===== src/rtl/sap_ctrl_seq.sv =====
// sap_ctrl_seq: SAP-1 controller-sequencer.
// A one-hot T1..T6 ring runs fetch then execute for each instruction, and the
// current state plus the IR opcode are decoded into the datapath control word.
// Also owns the one-cycle synchronous clr pulse that follows reset release.
// Optional build macro SAP_EARLY_END_EN: the ring returns to T1 right after
// the last useful state of each instruction instead of always using six states.
module sap_ctrl_seq (
   input  logic       clk,
   input  logic       nclr,
   input  logic [3:0] opcode,
   output logic       clr,
   output logic       Cp,
   output logic       Ep,
   output logic       nLm,
   output logic       nCE,
   output logic       nLi,
   output logic       nEi,
   output logic       nLa,
   output logic       Ea,
   output logic       Su,
   output logic       Eu,
   output logic       nLb,
   output logic       nLo,
   output logic [5:0] t_state,
   output logic       hlt
);

   localparam logic [3:0] OP_LDA = 4'h0;
   localparam logic [3:0] OP_ADD = 4'h1;
   localparam logic [3:0] OP_SUB = 4'h2;
   localparam logic [3:0] OP_OUT = 4'hE;
   localparam logic [3:0] OP_HLT = 4'hF;

   // The ring encoding doubles as the t_state output; all-zero marks halt.
   typedef enum logic [5:0] {
      HALT = 6'b000000,
      T1   = 6'b000001,
      T2   = 6'b000010,
      T3   = 6'b000100,
      T4   = 6'b001000,
      T5   = 6'b010000,
      T6   = 6'b100000
   } tState_e;

   tState_e state_q, state_d;
   logic    clr_q;
   logic    hlt_q, hlt_d;

`ifdef SAP_EARLY_END_EN
   logic opKnown;
   assign opKnown = (opcode == OP_LDA) || (opcode == OP_ADD) || (opcode == OP_SUB) ||
                    (opcode == OP_OUT) || (opcode == OP_HLT);
`endif

   // Ring, halt flag and clr pulse; reset aborts any instruction immediately.
   always_ff @(posedge clk or negedge nclr) begin
      if (!nclr) begin
         state_q <= T1;
         clr_q   <= 1'b1;
         hlt_q   <= 1'b0;
      end else begin
         state_q <= state_d;
         clr_q   <= 1'b0;
         hlt_q   <= hlt_d;
      end
   end

   // Next ring state: hold T1 during the clr cycle, freeze once halted, and
   // send any illegal encoding back to T1.
   always_comb begin
      state_d = state_q;
      hlt_d   = hlt_q;
      if (clr_q) begin
         state_d = T1;
      end else if (hlt_q) begin
         state_d = HALT;
      end else begin
         case (state_q)
            T1: state_d = T2;
            T2: state_d = T3;
`ifdef SAP_EARLY_END_EN
            T3: state_d = opKnown ? T4 : T1;
`else
            T3: state_d = T4;
`endif
            T4: begin
               if (opcode == OP_HLT) begin
                  state_d = HALT;
                  hlt_d   = 1'b1;
`ifdef SAP_EARLY_END_EN
               end else if (opcode == OP_OUT) begin
                  state_d = T1;
`endif
               end else begin
                  state_d = T5;
               end
            end
`ifdef SAP_EARLY_END_EN
            T5: state_d = (opcode == OP_LDA) ? T1 : T6;
`else
            T5: state_d = T6;
`endif
            T6: state_d = T1;
            default: state_d = T1;
         endcase
      end
   end

   // Control word decode; everything stays inactive during clr and halt.
   always_comb begin
      Cp  = 1'b0;
      Ep  = 1'b0;
      Ea  = 1'b0;
      Su  = 1'b0;
      Eu  = 1'b0;
      nLm = 1'b1;
      nCE = 1'b1;
      nLi = 1'b1;
      nEi = 1'b1;
      nLa = 1'b1;
      nLb = 1'b1;
      nLo = 1'b1;
      if (!clr_q && !hlt_q) begin
         case (state_q)
            T1: begin
               Ep  = 1'b1;
               nLm = 1'b0;
            end
            T2: Cp = 1'b1;
            T3: begin
               nCE = 1'b0;
               nLi = 1'b0;
            end
            T4: begin
               if ((opcode == OP_LDA) || (opcode == OP_ADD) || (opcode == OP_SUB)) begin
                  nEi = 1'b0;
                  nLm = 1'b0;
               end else if (opcode == OP_OUT) begin
                  Ea  = 1'b1;
                  nLo = 1'b0;
               end
            end
            T5: begin
               if (opcode == OP_LDA) begin
                  nCE = 1'b0;
                  nLa = 1'b0;
               end else if ((opcode == OP_ADD) || (opcode == OP_SUB)) begin
                  nCE = 1'b0;
                  nLb = 1'b0;
               end
            end
            T6: begin
               if ((opcode == OP_ADD) || (opcode == OP_SUB)) begin
                  Eu  = 1'b1;
                  nLa = 1'b0;
                  Su  = (opcode == OP_SUB);
               end
            end
            default: ;
         endcase
      end
   end

   assign clr     = clr_q;
   assign hlt     = hlt_q;
   assign t_state = state_q;

endmodule

===== config.mk =====
export PLATFORM = ihp-sg13g2
export DESIGN_NAME = sap_ctrl_seq
export DESIGN_NICKNAME = d
export VERILOG_FILES = /design/src/rtl/sap_ctrl_seq.sv
export SDC_FILE = /design/constraint.sdc
export NUM_CORES = 1
export LEC_CHECK = 0
export BUFFER_PORTS_ARGS = -buffer_cell sg13g2_buf_1
export CAP_MARGIN = 10
export CORE_AREA = 20 20 83 86
export DETAILED_ROUTE_END_ITERATION = 10
export DIE_AREA = 0 0 103 106
export PLACE_DENSITY = 0.44
export SLEW_MARGIN = 20
export SYNTH_ARGS = -nofsm -noshare
export SYNTH_HDL_FRONTEND = slang
export SYNTH_SLANG_ARGS = --single-unit

===== constraint.sdc =====
create_clock -name clk -period 1.2 [get_ports clk]
set_input_delay 0.18 -clock clk [delete_from_list [all_inputs] [get_ports clk]]
set_output_delay 0.18 -clock clk [all_outputs]
set_load 0.01 [all_outputs]

Yosys cells after proc, flatten, opt, wreduce, memory -nomap -nowiden
Cells that the tools add are included.

operators by class
  reductions and logical operators = 7
  mux-type cells = 42
  eq/ne operators = 10

operator list
  cell                                                 count
  2-to-1 mux 1 bit                                     35
  case mux 6 bit (5 select lines)                      1
  2-to-1 mux 6 bit                                     2
  equality test 4 bit, second input constant           2
  equality test 6 x 1 -> 1 bit, second input constant  1
  equality test 6 x 2 -> 1 bit, second input constant  1
  equality test 6 x 3 -> 1 bit, second input constant  1
  equality test 6 x 4 -> 1 bit, second input constant  1
  equality test 6 x 5 -> 1 bit, second input constant  1
  equality test 6 bit, second input constant           1
  case mux 1 bit (2 select lines)                      3
  2-to-1 mux 5 bit                                     1
  equality test 4 x 1 -> 1 bit, second input constant  1
  equality test 4 x 2 -> 1 bit, second input constant  1
  logical NOT 4 bit                                    1
  logical OR 1 bit                                     3
  logical NOT 1 bit                                    2
  logical AND 1 bit                                    1

storage, ports and cells
  output and inout port bits = 20
  bits in registers = 8
  word-level logic and storage cells = 62

Depth between registers and ports, before layout
Gate-level depths: netlist of run 1.

  depth after elaboration = 6
  depth in mapped cells = 4

Least setup slack after synthesis of run 1
No wires, ideal clock.

  path kind = register -> output
  start = reg state_q[1], in the netlist t_state[1]
  end = out Eu
  slack = 0.206 ns
  data required time = 1.020 ns
  cell stages (with the launch flop) = 5
  buffers on the path = 0
  arrival = 0.814 ns
  path through = dfrbpq_1 > nand2b_2 > nor4_2 > and2_1 > and4_1

between the ends
  longest elaborated chain between the ends = 3

ends and longest elaborated chain
  what                    RTL line  text
  start, declared         45        tState_e state_q, state_d;
  start signal, assigned  62        state_q <= state_d;
  equality test 6 bit     124       case (state_q)
  2-to-1 mux 1 bit        124
  2-to-1 mux 1 bit        123       if (!clr_q && !hlt_q) begin
  end, declared           21        output logic Eu,

Every way passes these cells.

Worst setup path after layout of run 1
  start = reg state_q[1], in the netlist t_state[1]
  end = out nLo

between the ends
  longest elaborated chain between the ends = 3

ends and longest elaborated chain
  what                          RTL line  text
  equality test 6 x 4 -> 1 bit  124
  2-to-1 mux 1 bit              124
  2-to-1 mux 1 bit              123
  end, declared                 23        output logic nLo,

Every way passes these cells.

==> results of run 1 <==
[timing repair]
item,CTS,global route
setup buffers,5,3
pin swaps,5,3
endpoints found under the setup margin,5,9
gates resized for setup,6,7
[power by group]
part | total (uW) | switching, uW | internal, uW
clock | 108 | 58.4 | 49.5
sequential | 411 | 11.0 | 400
combinational | 205 | 108 | 96.9
total | 724 | 177 | 546
[flip-flops by register name, summed over array words and instances (netlist names)]
name,count
t_state,6
clr,1
hlt,1
[through the flow]
step / hold slack (ns) / std cells / instance area (sq um)
after CTS: 0.315 / 104 / 1240
after global routing: 0.355 / 107 / 1280
after global placement: 0.313 / 96 / 1160
final: 0.315 / 107 / 1280
after detailed placement: 0.307 / 96 / 1160
after floorplan: 0.277 / 67 / 954
[cell families (layout without fill, tap and decap cells)]
logic type	Yosys count	in the layout	synth area share, %
other	1	1	0.760
flip-flops	8	8	41.1
AND/OR/NAND/NOR	43	43	45.2
AO/OA/AOI/OAI	6	6	5.89
XOR/XNOR	2	2	3.04
buffers and inverters	7	47	3.99
[final cells by class]
type | instances | area (sq um)
clock buffer | 3 | 27.2
fill | 272 | 2490
inverter | 7 | 38.1
multi-input combinational | 51 | 533
sequential | 8 | 397
tie | 1 | 7.26
timing repair buffer | 37 | 281
[layer usage]
layer	GRT usage [%]	share of wire, %	vias up	wire length, um
Metal5	0	0	-	0
Metal3	5.00	43	4	1010
Metal4	0	0.64	0	15
Metal1	-	-	311	-
Metal2	7.68	56	228	1320
[synth_stat cells]
master,number
sg13g2_nand3_1,4
sg13g2_and2_1,5
sg13g2_or3_1,1
sg13g2_nand2b_1,4
sg13g2_or2_1,2
sg13g2_nand2_2,1
sg13g2_a22oi_1,1
sg13g2_nor4_1,2
sg13g2_a21oi_1,3
sg13g2_dfrbpq_1,8
sg13g2_o21ai_1,2
sg13g2_xor2_1,1
sg13g2_xnor2_1,1
sg13g2_and4_1,1
sg13g2_nor3_1,4
sg13g2_inv_1,7
sg13g2_nand3b_1,1
sg13g2_and3_1,1
sg13g2_nand2_1,4
sg13g2_tiehi,1
sg13g2_nor2_1,6
sg13g2_and4_2,1
sg13g2_nor4_2,2
sg13g2_nand2b_2,1
sg13g2_nor2b_1,3
[worst max-delay path, delay by kind of cell, from the launching register on]
kind | cells | cell delay [ns]
buffers and inverters | 1 | 0.09
flip-flops | 1 | 0.18
AND/OR/NAND/NOR | 4 | 0.59
[path summary, 6_finish.rpt]
check	slack [ns]	from	cells past startpoint	endpoint
worst max-delay path	0.004	t_state[1]	5	nLo
worst min-delay path	0.31	clr	2	hlt
worst max register to register	0.29	t_state[1]	5	hlt
worst min register to register	0.31	clr	2	hlt
max in group asynchronous	0.79	nclr	1	hlt
min in group asynchronous	0.38	nclr	1	t_state[2]
==> metrics.log, run 1 <==
INFO  metric maxCapViolCount = 0
INFO  metric worst_skew_pair.late_latency = 0.16 ns
INFO  metric yosysWarningCount = 1
INFO  metric layout_setup_ws = 0.00362 ns
INFO  metric post-synth-top-area-cell = sg13g2_dfrbpq_1
INFO  metric critPathLaunchType = register
INFO  metric grt_pass1_vias = 555
INFO  metric leakagePower = 0.156 uW
INFO  metric yosysTopAreaCellShare = 41.1%
INFO  metric numPortBuffers = 25
INFO  metric ir_drop = 4.78 mV
INFO  metric synth.net_count = 73
INFO  metric design.final.nets = 115
INFO  metric finalPower = 724 uW
INFO  metric timing.final.crit_share = 99.7%
INFO  metric mostFrequentLayoutCell = sg13g2_buf_1
INFO  metric die_h = 106 um
INFO  metric critPathRequiredTime = 1.02 ns
INFO  metric tns = 0 ns
INFO  metric tightestPinTransition = 0.233 ns
INFO  metric final_wl = 2340 um
INFO  metric drt_first_pass_iters = 4
INFO  metric slew_headroom = 90.7%
INFO  metric wire_per_inst = 21.9 um
INFO  metric tritoncts = built
INFO  metric ant_nets = 0
INFO  metric cp_data_arrival_time = 1.02 ns
INFO  metric initial_core_util = 25.3%
INFO  metric hpwlAfterDp = 1890 um
INFO  metric rsz0062_at_grt = yes
INFO  metric cts_max_level = 1
INFO  metric clockRootBuffer = sg13g2_buf_2
INFO  metric grt.overflow.total = 0
INFO  metric total_number_of_vias = 543
INFO  metric synth.area.top_cells = sg13g2_dfrbpq_1 41%, sg13g2_and2_1 4.8%, sg13g2_nor2_1 4.6%
INFO  metric report.final.hold_viol_count = 0
INFO  metric crit_slowest_cell = sg13g2_nor4_2
INFO  metric crit_chain = nand2b_2, nor4_2, nand2_2, or3_1, buf_2
INFO  metric final_max_slew_viol_count = 0
INFO  metric maximum_number_of_pins_on_one_net_before_global_route_repair = 9
INFO  metric hp-class = reg2reg
INFO  metric end_kind = output port
INFO  metric max-clock-path-buffers = 2
INFO  metric postSynthRegisterBits = 8
INFO  metric antenna_cells_inserted = 0
INFO  metric layout-drive-gt1-share = 19.6%
INFO  metric drv_fanout = 0
INFO  metric crit_path_category = reg2out
INFO  metric synthCells = 67
INFO  metric outcome = complete, no violations
INFO  metric synth.distinct_cells = 25
INFO  metric syn-mean-instance-area = 14.2 sq um
INFO  metric synth-seq-area-share = 41.1%
INFO  metric timing.clock.skew = 0.00895 ns
INFO  metric number_of_antenna_violations_at_the_first_check_in_global_routing = 0
INFO  metric cts_buffers = 3
INFO  metric setup_violations = 0
INFO  metric finished_core_util = 34.0%
INFO  metric initial_drc_count = 17
INFO  metric drcViolationCount = 0
INFO  metric tapcell.inserted = 0
INFO  metric grt_first_pass_wirelength = 3580 um
INFO  metric place_ws = 0.122 ns
INFO  metric rows = 16
INFO  metric cts_sinks = 8
INFO  metric postCtsHoldBufs = 0
INFO  metric syn_area = 954 sq um
INFO  metric groute.usage.overall = 3.07%
INFO  metric timing.critical_path.fanout_max = 4
INFO  metric fin_crit = 1.20 ns
INFO  metric fp.dieArea = 0.0109 sq mm
INFO  metric largest_stage_delay_worst_path = 0.23 ns
INFO  metric avgViaCountPerCell = 5.07
INFO  metric floorplan.die.width = 103 um
INFO  metric syn2layout_area_growth = 34.6%
INFO  metric max_freq = 0.836 GHz
INFO  metric pwr_density_cell = 563 mW/mm^2
INFO  metric boundaryPins = 26
INFO  metric finalWeightedCongestion = 0.508
INFO  metric design.core.area = 0.00377 sq mm
INFO  metric most-common-layout-cells = 30 x sg13g2_buf_1, 10 x sg13g2_buf_2, 7 x sg13g2_inv_1
INFO  metric clk_transition_reported_paths = 0.04 ns
No activity file was read; power rests on OpenSTA's default activity.
==> run 2, diff against run 1 <==
Settings changed: PLACE_DENSITY 0.44 to 0.57.
==> run 2 against run 1 <==
Effect of this change: the flow now finishes with violations (negative setup slack); global-route usage grew 0.17 points; count of clock-buffer cells in the layout is the same; die area is the same; critical path depth is the same; non-clock buffer count is the same; largest cell class unchanged; utilization grew 0.34 points; first-iteration DRC count grew 120%; combinational power is essentially flat; final area grew 0.99%.
==> metrics.log, run 2 (synthesized netlist as in run 1, its figures left out) <==
INFO  metric outcome = complete, but fails checks (was complete, no violations)
INFO  metric violations_in_the_final_reports = negative setup slack
INFO  metric route.layer.metal2.wl = 1420 um (was 1320 um)
INFO  metric syn2layout_area_growth = 35.9% (was 34.6%)
INFO  metric design.final.nets = 115 (unchanged)
INFO  metric setup_violations = 2 (was 0)
INFO  metric num-fill-cells = 270 (was 272)
INFO  metric avgViaCountPerCell = 5.16 (was 5.07)
INFO  metric grt.overflow.total = 0 (unchanged)
INFO  metric timing.final.crit_share = 101% (was 99.7%)
INFO  metric numPortBuffers = 25 (unchanged)
INFO  metric layout-drive-gt1-share = 23.4% (was 19.6%)
INFO  metric final_area = 0.00130 sq mm (was 0.00128 sq mm)
INFO  metric floorplan.die.width = 103 um (unchanged)
INFO  metric pwr_density_cell = 567 mW/mm^2 (was 563 mW/mm^2)
INFO  metric timing.critical_path.fanout_max = 3 (was 4)
INFO  metric wire_per_inst = 23.1 um (was 21.9 um)
INFO  metric cts_buffers = 3 (unchanged)
INFO  metric grt_first_pass_wirelength = 3680 um (was 3580 um)
INFO  metric finalPower = 736 uW (was 724 uW)
INFO  metric clockRootBuffer = sg13g2_buf_2 (unchanged)
INFO  metric cts_sinks = 8 (unchanged)
INFO  metric hp-class = reg2reg (unchanged)
INFO  metric fp.dieArea = 0.0109 sq mm (unchanged)
INFO  metric maximum_number_of_pins_on_one_net_before_global_route_repair = 9 (unchanged)
INFO  metric die_h = 106 um (unchanged)
INFO  metric largest_reg_flops = 6 (unchanged)
INFO  metric postCtsHoldBufs = 0 (unchanged)
INFO  metric rows = 16 (unchanged)
INFO  metric report.final.hold_viol_count = 0 (unchanged)
INFO  metric slew_headroom = 90.4% (was 90.7%)
INFO  metric dr_wl_metal3 = 1010 um (about the same)
INFO  metric final_wl = 2470 um (was 2340 um)
INFO  metric most-common-layout-cells = 28 x sg13g2_buf_1, 12 x sg13g2_buf_2, 7 x sg13g2_inv_1 (was 30 x sg13g2_buf_1, 10 x sg13g2_buf_2, 7 x sg13g2_inv_1)
INFO  metric ant_nets = 0 (unchanged)
INFO  metric max-clock-path-buffers = 2 (unchanged)
INFO  metric final_max_slew_viol_count = 0 (unchanged)
INFO  metric groute.usage.overall = 3.25% (was 3.07%)
INFO  metric total_number_of_vias = 552 (was 543)
INFO  metric rsz0062_at_grt = yes (unchanged)
INFO  metric critPathLaunchType = register (unchanged)
INFO  metric max_freq = 0.823 GHz (was 0.836 GHz)
INFO  metric number_of_antenna_violations_at_the_first_check_in_global_routing = 0 (unchanged)
INFO  metric tns = -0.0270 ns (was 0 ns)
INFO  metric tritoncts = built (unchanged)
INFO  metric grt_pass1_vias = 561 (was 555)
INFO  metric crit_path_category = reg2out (unchanged)
INFO  metric drt_first_pass_iters = 4 (unchanged)
INFO  metric critPathRequiredTime = 1.02 ns (about the same)
INFO  metric boundaryPins = 26 (unchanged)
INFO  metric leakagePower = 0.156 uW (about the same)
INFO  metric ir_drop = 7.38 mV (was 4.78 mV)
INFO  metric initial_drc_count = 38 (was 17)
INFO  metric layout_setup_ws = -0.0153 ns (was 0.00362 ns)
INFO  metric end_kind = output port (unchanged)
INFO  metric initial_core_util = 25.3% (unchanged)
INFO  metric maxCapViolCount = 0 (unchanged)
INFO  metric cp_data_arrival_time = 1.04 ns (was 1.02 ns)
INFO  metric fin_crit = 1.22 ns (was 1.20 ns)
INFO  metric mostFrequentLayoutCell = sg13g2_buf_1 (unchanged)
INFO  metric tapcell.inserted = 0 (unchanged)
INFO  metric finished_core_util = 34.4% (was 34.0%)
INFO  metric drcViolationCount = 0 (unchanged)
INFO  metric metal4_wirelength = 40 um (was 15 um)
INFO  metric clk_transition_reported_paths = 0.05 ns (was 0.04 ns)
INFO  metric finalWeightedCongestion = 0.506 (was 0.508)
INFO  metric worst_skew_pair.late_latency = 0.16 ns (about the same)
INFO  metric cts_max_level = 1 (unchanged)
INFO  metric hpwlAfterDp = 1860 um (was 1890 um)
INFO  metric timing.clock.skew = 0.00776 ns (was 0.00895 ns)
INFO  metric place_ws = 0.115 ns (was 0.122 ns)
INFO  metric dpl_cell_area = 0.00115 sq mm (was 0.00116 sq mm)
INFO  metric design.core.area = 0.00377 sq mm (unchanged)
INFO  metric antenna_cells_inserted = 0 (unchanged)
INFO  metric drv_fanout = 0 (unchanged)
INFO  metric tightestPinTransition = 0.241 ns (was 0.233 ns)
run 2: changes by cell type in the layout (fill, tap and decap cells not counted), moves of 2 or more:
cell	delta
sg13g2_buf_1	-2
sg13g2_dfrbpq_1	-2
sg13g2_buf_2	+2
sg13g2_dfrbpq_2	+2
run 2: worst paths after layout:
path / startpoint / endpoint / slack (ns) / cells past startpoint
worst max-delay path: t_state[2] / nEi / -0.02 / 5
worst min-delay path: clr / hlt / 0.32 / 2
worst max register to register: t_state[2] / hlt / 0.20 / 6
worst min register to register: clr / hlt / 0.32 / 2
max in group asynchronous: nclr / t_state[0] / 0.78 / 1
min in group asynchronous: nclr / t_state[2] / 0.39 / 1
run 2: area by class of cell:
type	instances	area [sq um]	area share, %
timing repair buffer	37	285	22.0
multi-input combinational	51	539	41.5
inverter	7	38.1	2.94
clock buffer	3	27.2	2.10
sequential	8	401	30.9
tie	1	7.26	0.559
run 2: layer usage:
layer / GRT usage, % / vias to the layer above / share of wire (%)
Metal3: 5.07 / 12 / 41
Metal2: 8.41 / 229 / 58
Metal4: 0 / 0 / 1.6
Metal5: 0 / - / 0
Metal1: - / 311 / -
run 2: through the flow:
| step | instances | hold WS (ns) |
|---|---|---|
| 2_1_floorplan | 67 | 0.277 |
| 3_5_place_dp | 94 | 0.308 |
| 6_report | 107 | 0.318 |
| 4_1_cts | 102 | 0.318 |
| 3_3_place_gp | 94 | 0.311 |
| 5_1_grt | 107 | 0.347 |
run 2: timing repair:
item | CTS | global route
setup endpoints to repair | 5 | 10
setup buffers | 5 | 5
pin swaps | 4 | 8
resized for setup | 7 | 10
run 2: critical path, stage by stage (launching register included):
cell	delay, ns
sg13g2_dfrbpq_2	0.19
sg13g2_or2_1	0.14
sg13g2_nor4_2	0.21
sg13g2_buf_2	0.13
sg13g2_nand3_1	0.09
sg13g2_buf_2	0.11
run 2: power by group:
group	internal [uW]	total [uW]	switching, uW
clock network	49.5	109	59.4
logic	96.1	208	112
registers	403	419	15.5
total	549	736	187
==> run 3, diff against run 2 <==
Settings changed: MAX_ROUTING_LAYER set to Metal4, TNS_END_PERCENT set to 5.
==> run 3 against run 2 <==
Effect of this change: the run now ends clean; clock skew is 0.00077 ns higher; non-clock buffer count is 6 lower; first-iteration DRC count is 24% higher; combinational power is 8% lower; wire length is 6.8% lower; final cell count is 5.6% lower; via count is 2.7% lower; die area stayed put; largest cell class unchanged; largest power group unchanged.
==> metrics.log, run 3 (synthesized netlist as in run 1, its figures left out) <==
INFO  metric outcome = complete, no violations (was complete, but fails checks)
INFO  metric cts_buffers = 3 (unchanged)
INFO  metric largest_stage_delay_worst_path = 0.21 ns (about the same)
INFO  metric max-clock-path-buffers = 2 (unchanged)
INFO  metric slew_headroom = 90.6% (was 90.4%)
INFO  metric finalWeightedCongestion = 0.631 (was 0.506)
INFO  metric drcViolationCount = 0 (unchanged)
INFO  metric hp-class = reg2reg (unchanged)
INFO  metric fp.dieArea = 0.0109 sq mm (unchanged)
INFO  metric avgViaCountPerCell = 5.32 (was 5.16)
INFO  metric pwr_density_cell = 579 mW/mm^2 (was 567 mW/mm^2)
INFO  metric design.core.area = 0.00377 sq mm (unchanged)
INFO  metric most-common-layout-cells = 24 x sg13g2_buf_1, 10 x sg13g2_buf_2, 7 x sg13g2_inv_1, 6 x sg13g2_nor2_1, 5 x sg13g2_and2_1 (was 28 x sg13g2_buf_1, 12 x sg13g2_buf_2, 7 x sg13g2_inv_1)
INFO  metric worst_skew_pair.late_latency = 0.16 ns (about the same)
INFO  metric crit_slowest_cell = sg13g2_dfrbpq_2 (was sg13g2_nor4_2)
INFO  metric rsz0062_at_grt = yes (unchanged)
INFO  metric seq_area = 399 sq um (was 401 sq um)
INFO  metric grt_pass1_vias = 555 (was 561)
INFO  metric clk_transition_reported_paths = 0.05 ns (about the same)
INFO  metric maxCapViolCount = 0 (unchanged)
INFO  metric worst-path-buf-inv = 2 (unchanged)
INFO  metric mostFrequentLayoutCell = sg13g2_buf_1 (unchanged)
INFO  metric tightestPinTransition = 0.236 ns (was 0.241 ns)
INFO  metric critPathLaunchType = register (unchanged)
INFO  metric rows = 16 (unchanged)
INFO  metric setup_violations = 0 (was 2)
INFO  metric total_number_of_vias = 537 (was 552)
INFO  metric wire_per_inst = 22.8 um (was 23.1 um)
INFO  metric place_ws = 0.115 ns (unchanged)
INFO  metric multi_input_combinational_cell_area = 532 sq um (was 539 sq um)
INFO  metric num-fill-cells = 269 (was 270)
INFO  metric fin_crit = 1.19 ns (was 1.22 ns)
INFO  metric crit_path_frequent_cell = sg13g2_buf_1 (was sg13g2_buf_2)
INFO  metric largest_reg_flops = 6 (unchanged)
INFO  metric critPathRequiredTime = 1.02 ns (about the same)
INFO  metric syn2layout_area_growth = 30.0% (was 35.9%)
INFO  metric final_max_slew_viol_count = 0 (unchanged)
INFO  metric tns = 0 ns (was -0.0270 ns)
INFO  metric dp_cells = 94 (unchanged)
INFO  metric crit_path_category = reg2out (unchanged)
INFO  metric postCtsHoldBufs = 0 (unchanged)
INFO  metric initial_drc_count = 47 (was 38)
INFO  metric fin_cells = 101 (was 107)
INFO  metric crit_chain = or2_1, nor4_2, buf_1, nand3_1, buf_1 (was or2_1, nor4_2, buf_2, nand3_1, buf_2)
INFO  metric p_switching = 178 uW (was 187 uW)
INFO  metric timing.critical_path.fanout_max = 5 (was 3)
INFO  metric dpl_cell_area = 0.00115 sq mm (unchanged)
INFO  metric final_wl = 2300 um (was 2470 um)
INFO  metric grt.overflow.total = 0 (unchanged)
INFO  metric leakagePower = 0.160 uW (was 0.156 uW)
INFO  metric timing.final.crit_share = 99.2% (was 101%)
INFO  metric drv_fanout = 0 (unchanged)
INFO  metric timing.critical_path.max_delay_family = simple AND/OR/NAND/NOR gates (unchanged)
INFO  metric report.final.hold_viol_count = 0 (unchanged)
INFO  metric end_kind = output port (unchanged)
INFO  metric numPortBuffers = 25 (unchanged)
INFO  metric boundaryPins = 26 (unchanged)
INFO  metric cts_sinks = 8 (unchanged)
INFO  metric initial_core_util = 25.3% (unchanged)
INFO  metric ir_drop = 7.58 mV (was 7.38 mV)
INFO  metric cts_max_level = 1 (unchanged)
INFO  metric clk_network_pwr_share = 15.0% (was 14.8%)
INFO  metric tapcell.inserted = 0 (unchanged)
INFO  metric number_of_antenna_violations_at_the_first_check_in_global_routing = 0 (unchanged)
INFO  metric floorplan.die.width = 103 um (unchanged)
INFO  metric timing.clock.skew = 0.00852 ns (was 0.00776 ns)
INFO  metric hpwlAfterDp = 1860 um (unchanged)
INFO  metric antenna_cells_inserted = 0 (unchanged)
INFO  metric max_freq = 0.840 GHz (was 0.823 GHz)
INFO  metric cp_data_arrival_time = 1.01 ns (was 1.04 ns)
INFO  metric drt_first_pass_iters = 4 (unchanged)
INFO  metric combinationalPowerShare = 26.7% (was 28.3%)
INFO  metric layout-drive-gt1-share = 20.8% (was 23.4%)
INFO  metric switching_share = 24.8% (was 25.4%)
INFO  metric internal-power = 541 uW (was 549 uW)
INFO  metric groute.usage.overall = 4.43% (was 3.25%)
INFO  metric grt_first_pass_wirelength = 3590 um (was 3680 um)
INFO  metric sequentialPowerShare = 58.4% (was 56.9%)
INFO  metric tritoncts = built (unchanged)
INFO  metric die_h = 106 um (unchanged)
INFO  metric ant_nets = 0 (unchanged)
INFO  metric final_area = 0.00124 sq mm (was 0.00130 sq mm)
INFO  metric maximum_number_of_pins_on_one_net_before_global_route_repair = 9 (unchanged)
INFO  metric layout_setup_ws = 0.00973 ns (was -0.0153 ns)
INFO  metric clockRootBuffer = sg13g2_buf_2 (unchanged)
INFO  metric design.final.nets = 109 (was 115)
-- run 3: repair_timing --
| action | 4_1_cts | 5_1_grt |
|---|---|---|
| setup endpoints to repair | 5 | 9 |
| pin swaps | 5 | 4 |
| resized for setup | 6 | 7 |
| setup buffers | 3 | 1 |
-- run 3: metal layers --
metal | wire length, um | share of wire, % | GRT usage, %
Metal5 | 0 | 0 | -
Metal4 | 39 | 1.7 | 0
Metal3 | 1000 | 44 | 5.07
Metal2 | 1260 | 55 | 7.95
-- run 3: path summary, 6_finish.rpt --
path | to | from | slack (ns) | cells past startpoint
worst max-delay path | nEi | t_state[2] | 0.01 | 5
worst min-delay path | hlt | hlt | 0.31 | 1
worst max register to register | hlt | t_state[2] | 0.30 | 5
worst min register to register | hlt | hlt | 0.31 | 1
max in group asynchronous | clr | nclr | 0.78 | 1
min in group asynchronous | t_state[2] | nclr | 0.39 | 1
-- run 3: through the flow --
stage / total power [uW] / utilization, % / hold WS (ns)
2_1_floorplan: 537 / - / 0.277
3_3_place_gp: 600 / 30.5 / 0.311
3_5_place_dp: 601 / 30.5 / 0.308
4_1_cts: 715 / 32.2 / 0.318
5_1_grt: 762 / 32.9 / 0.343
6_report: 719 / 32.9 / 0.315
-- run 3: final cells by class --
| type | instances | area share [%] |
|---|---|---|
| inverters | 7 | 3.07 |
| multi-input cells | 51 | 42.8 |
| flip-flops and latches | 8 | 32.2 |
| repair buffers | 31 | 19.2 |
| tie cells | 1 | 0.585 |
| clock buffers | 3 | 2.19 |
-- run 3: power by group through the flow --
stage | sequential (uW) | combinational (uW) | clock, uW
after detailed placement | 421 | 181 | 0
after CTS | 419 | 185 | 111
final | 420 | 192 | 108
after global routing | 422 | 217 | 123
after floorplan | 427 | 110 | 0
after global placement | 421 | 179 | 0
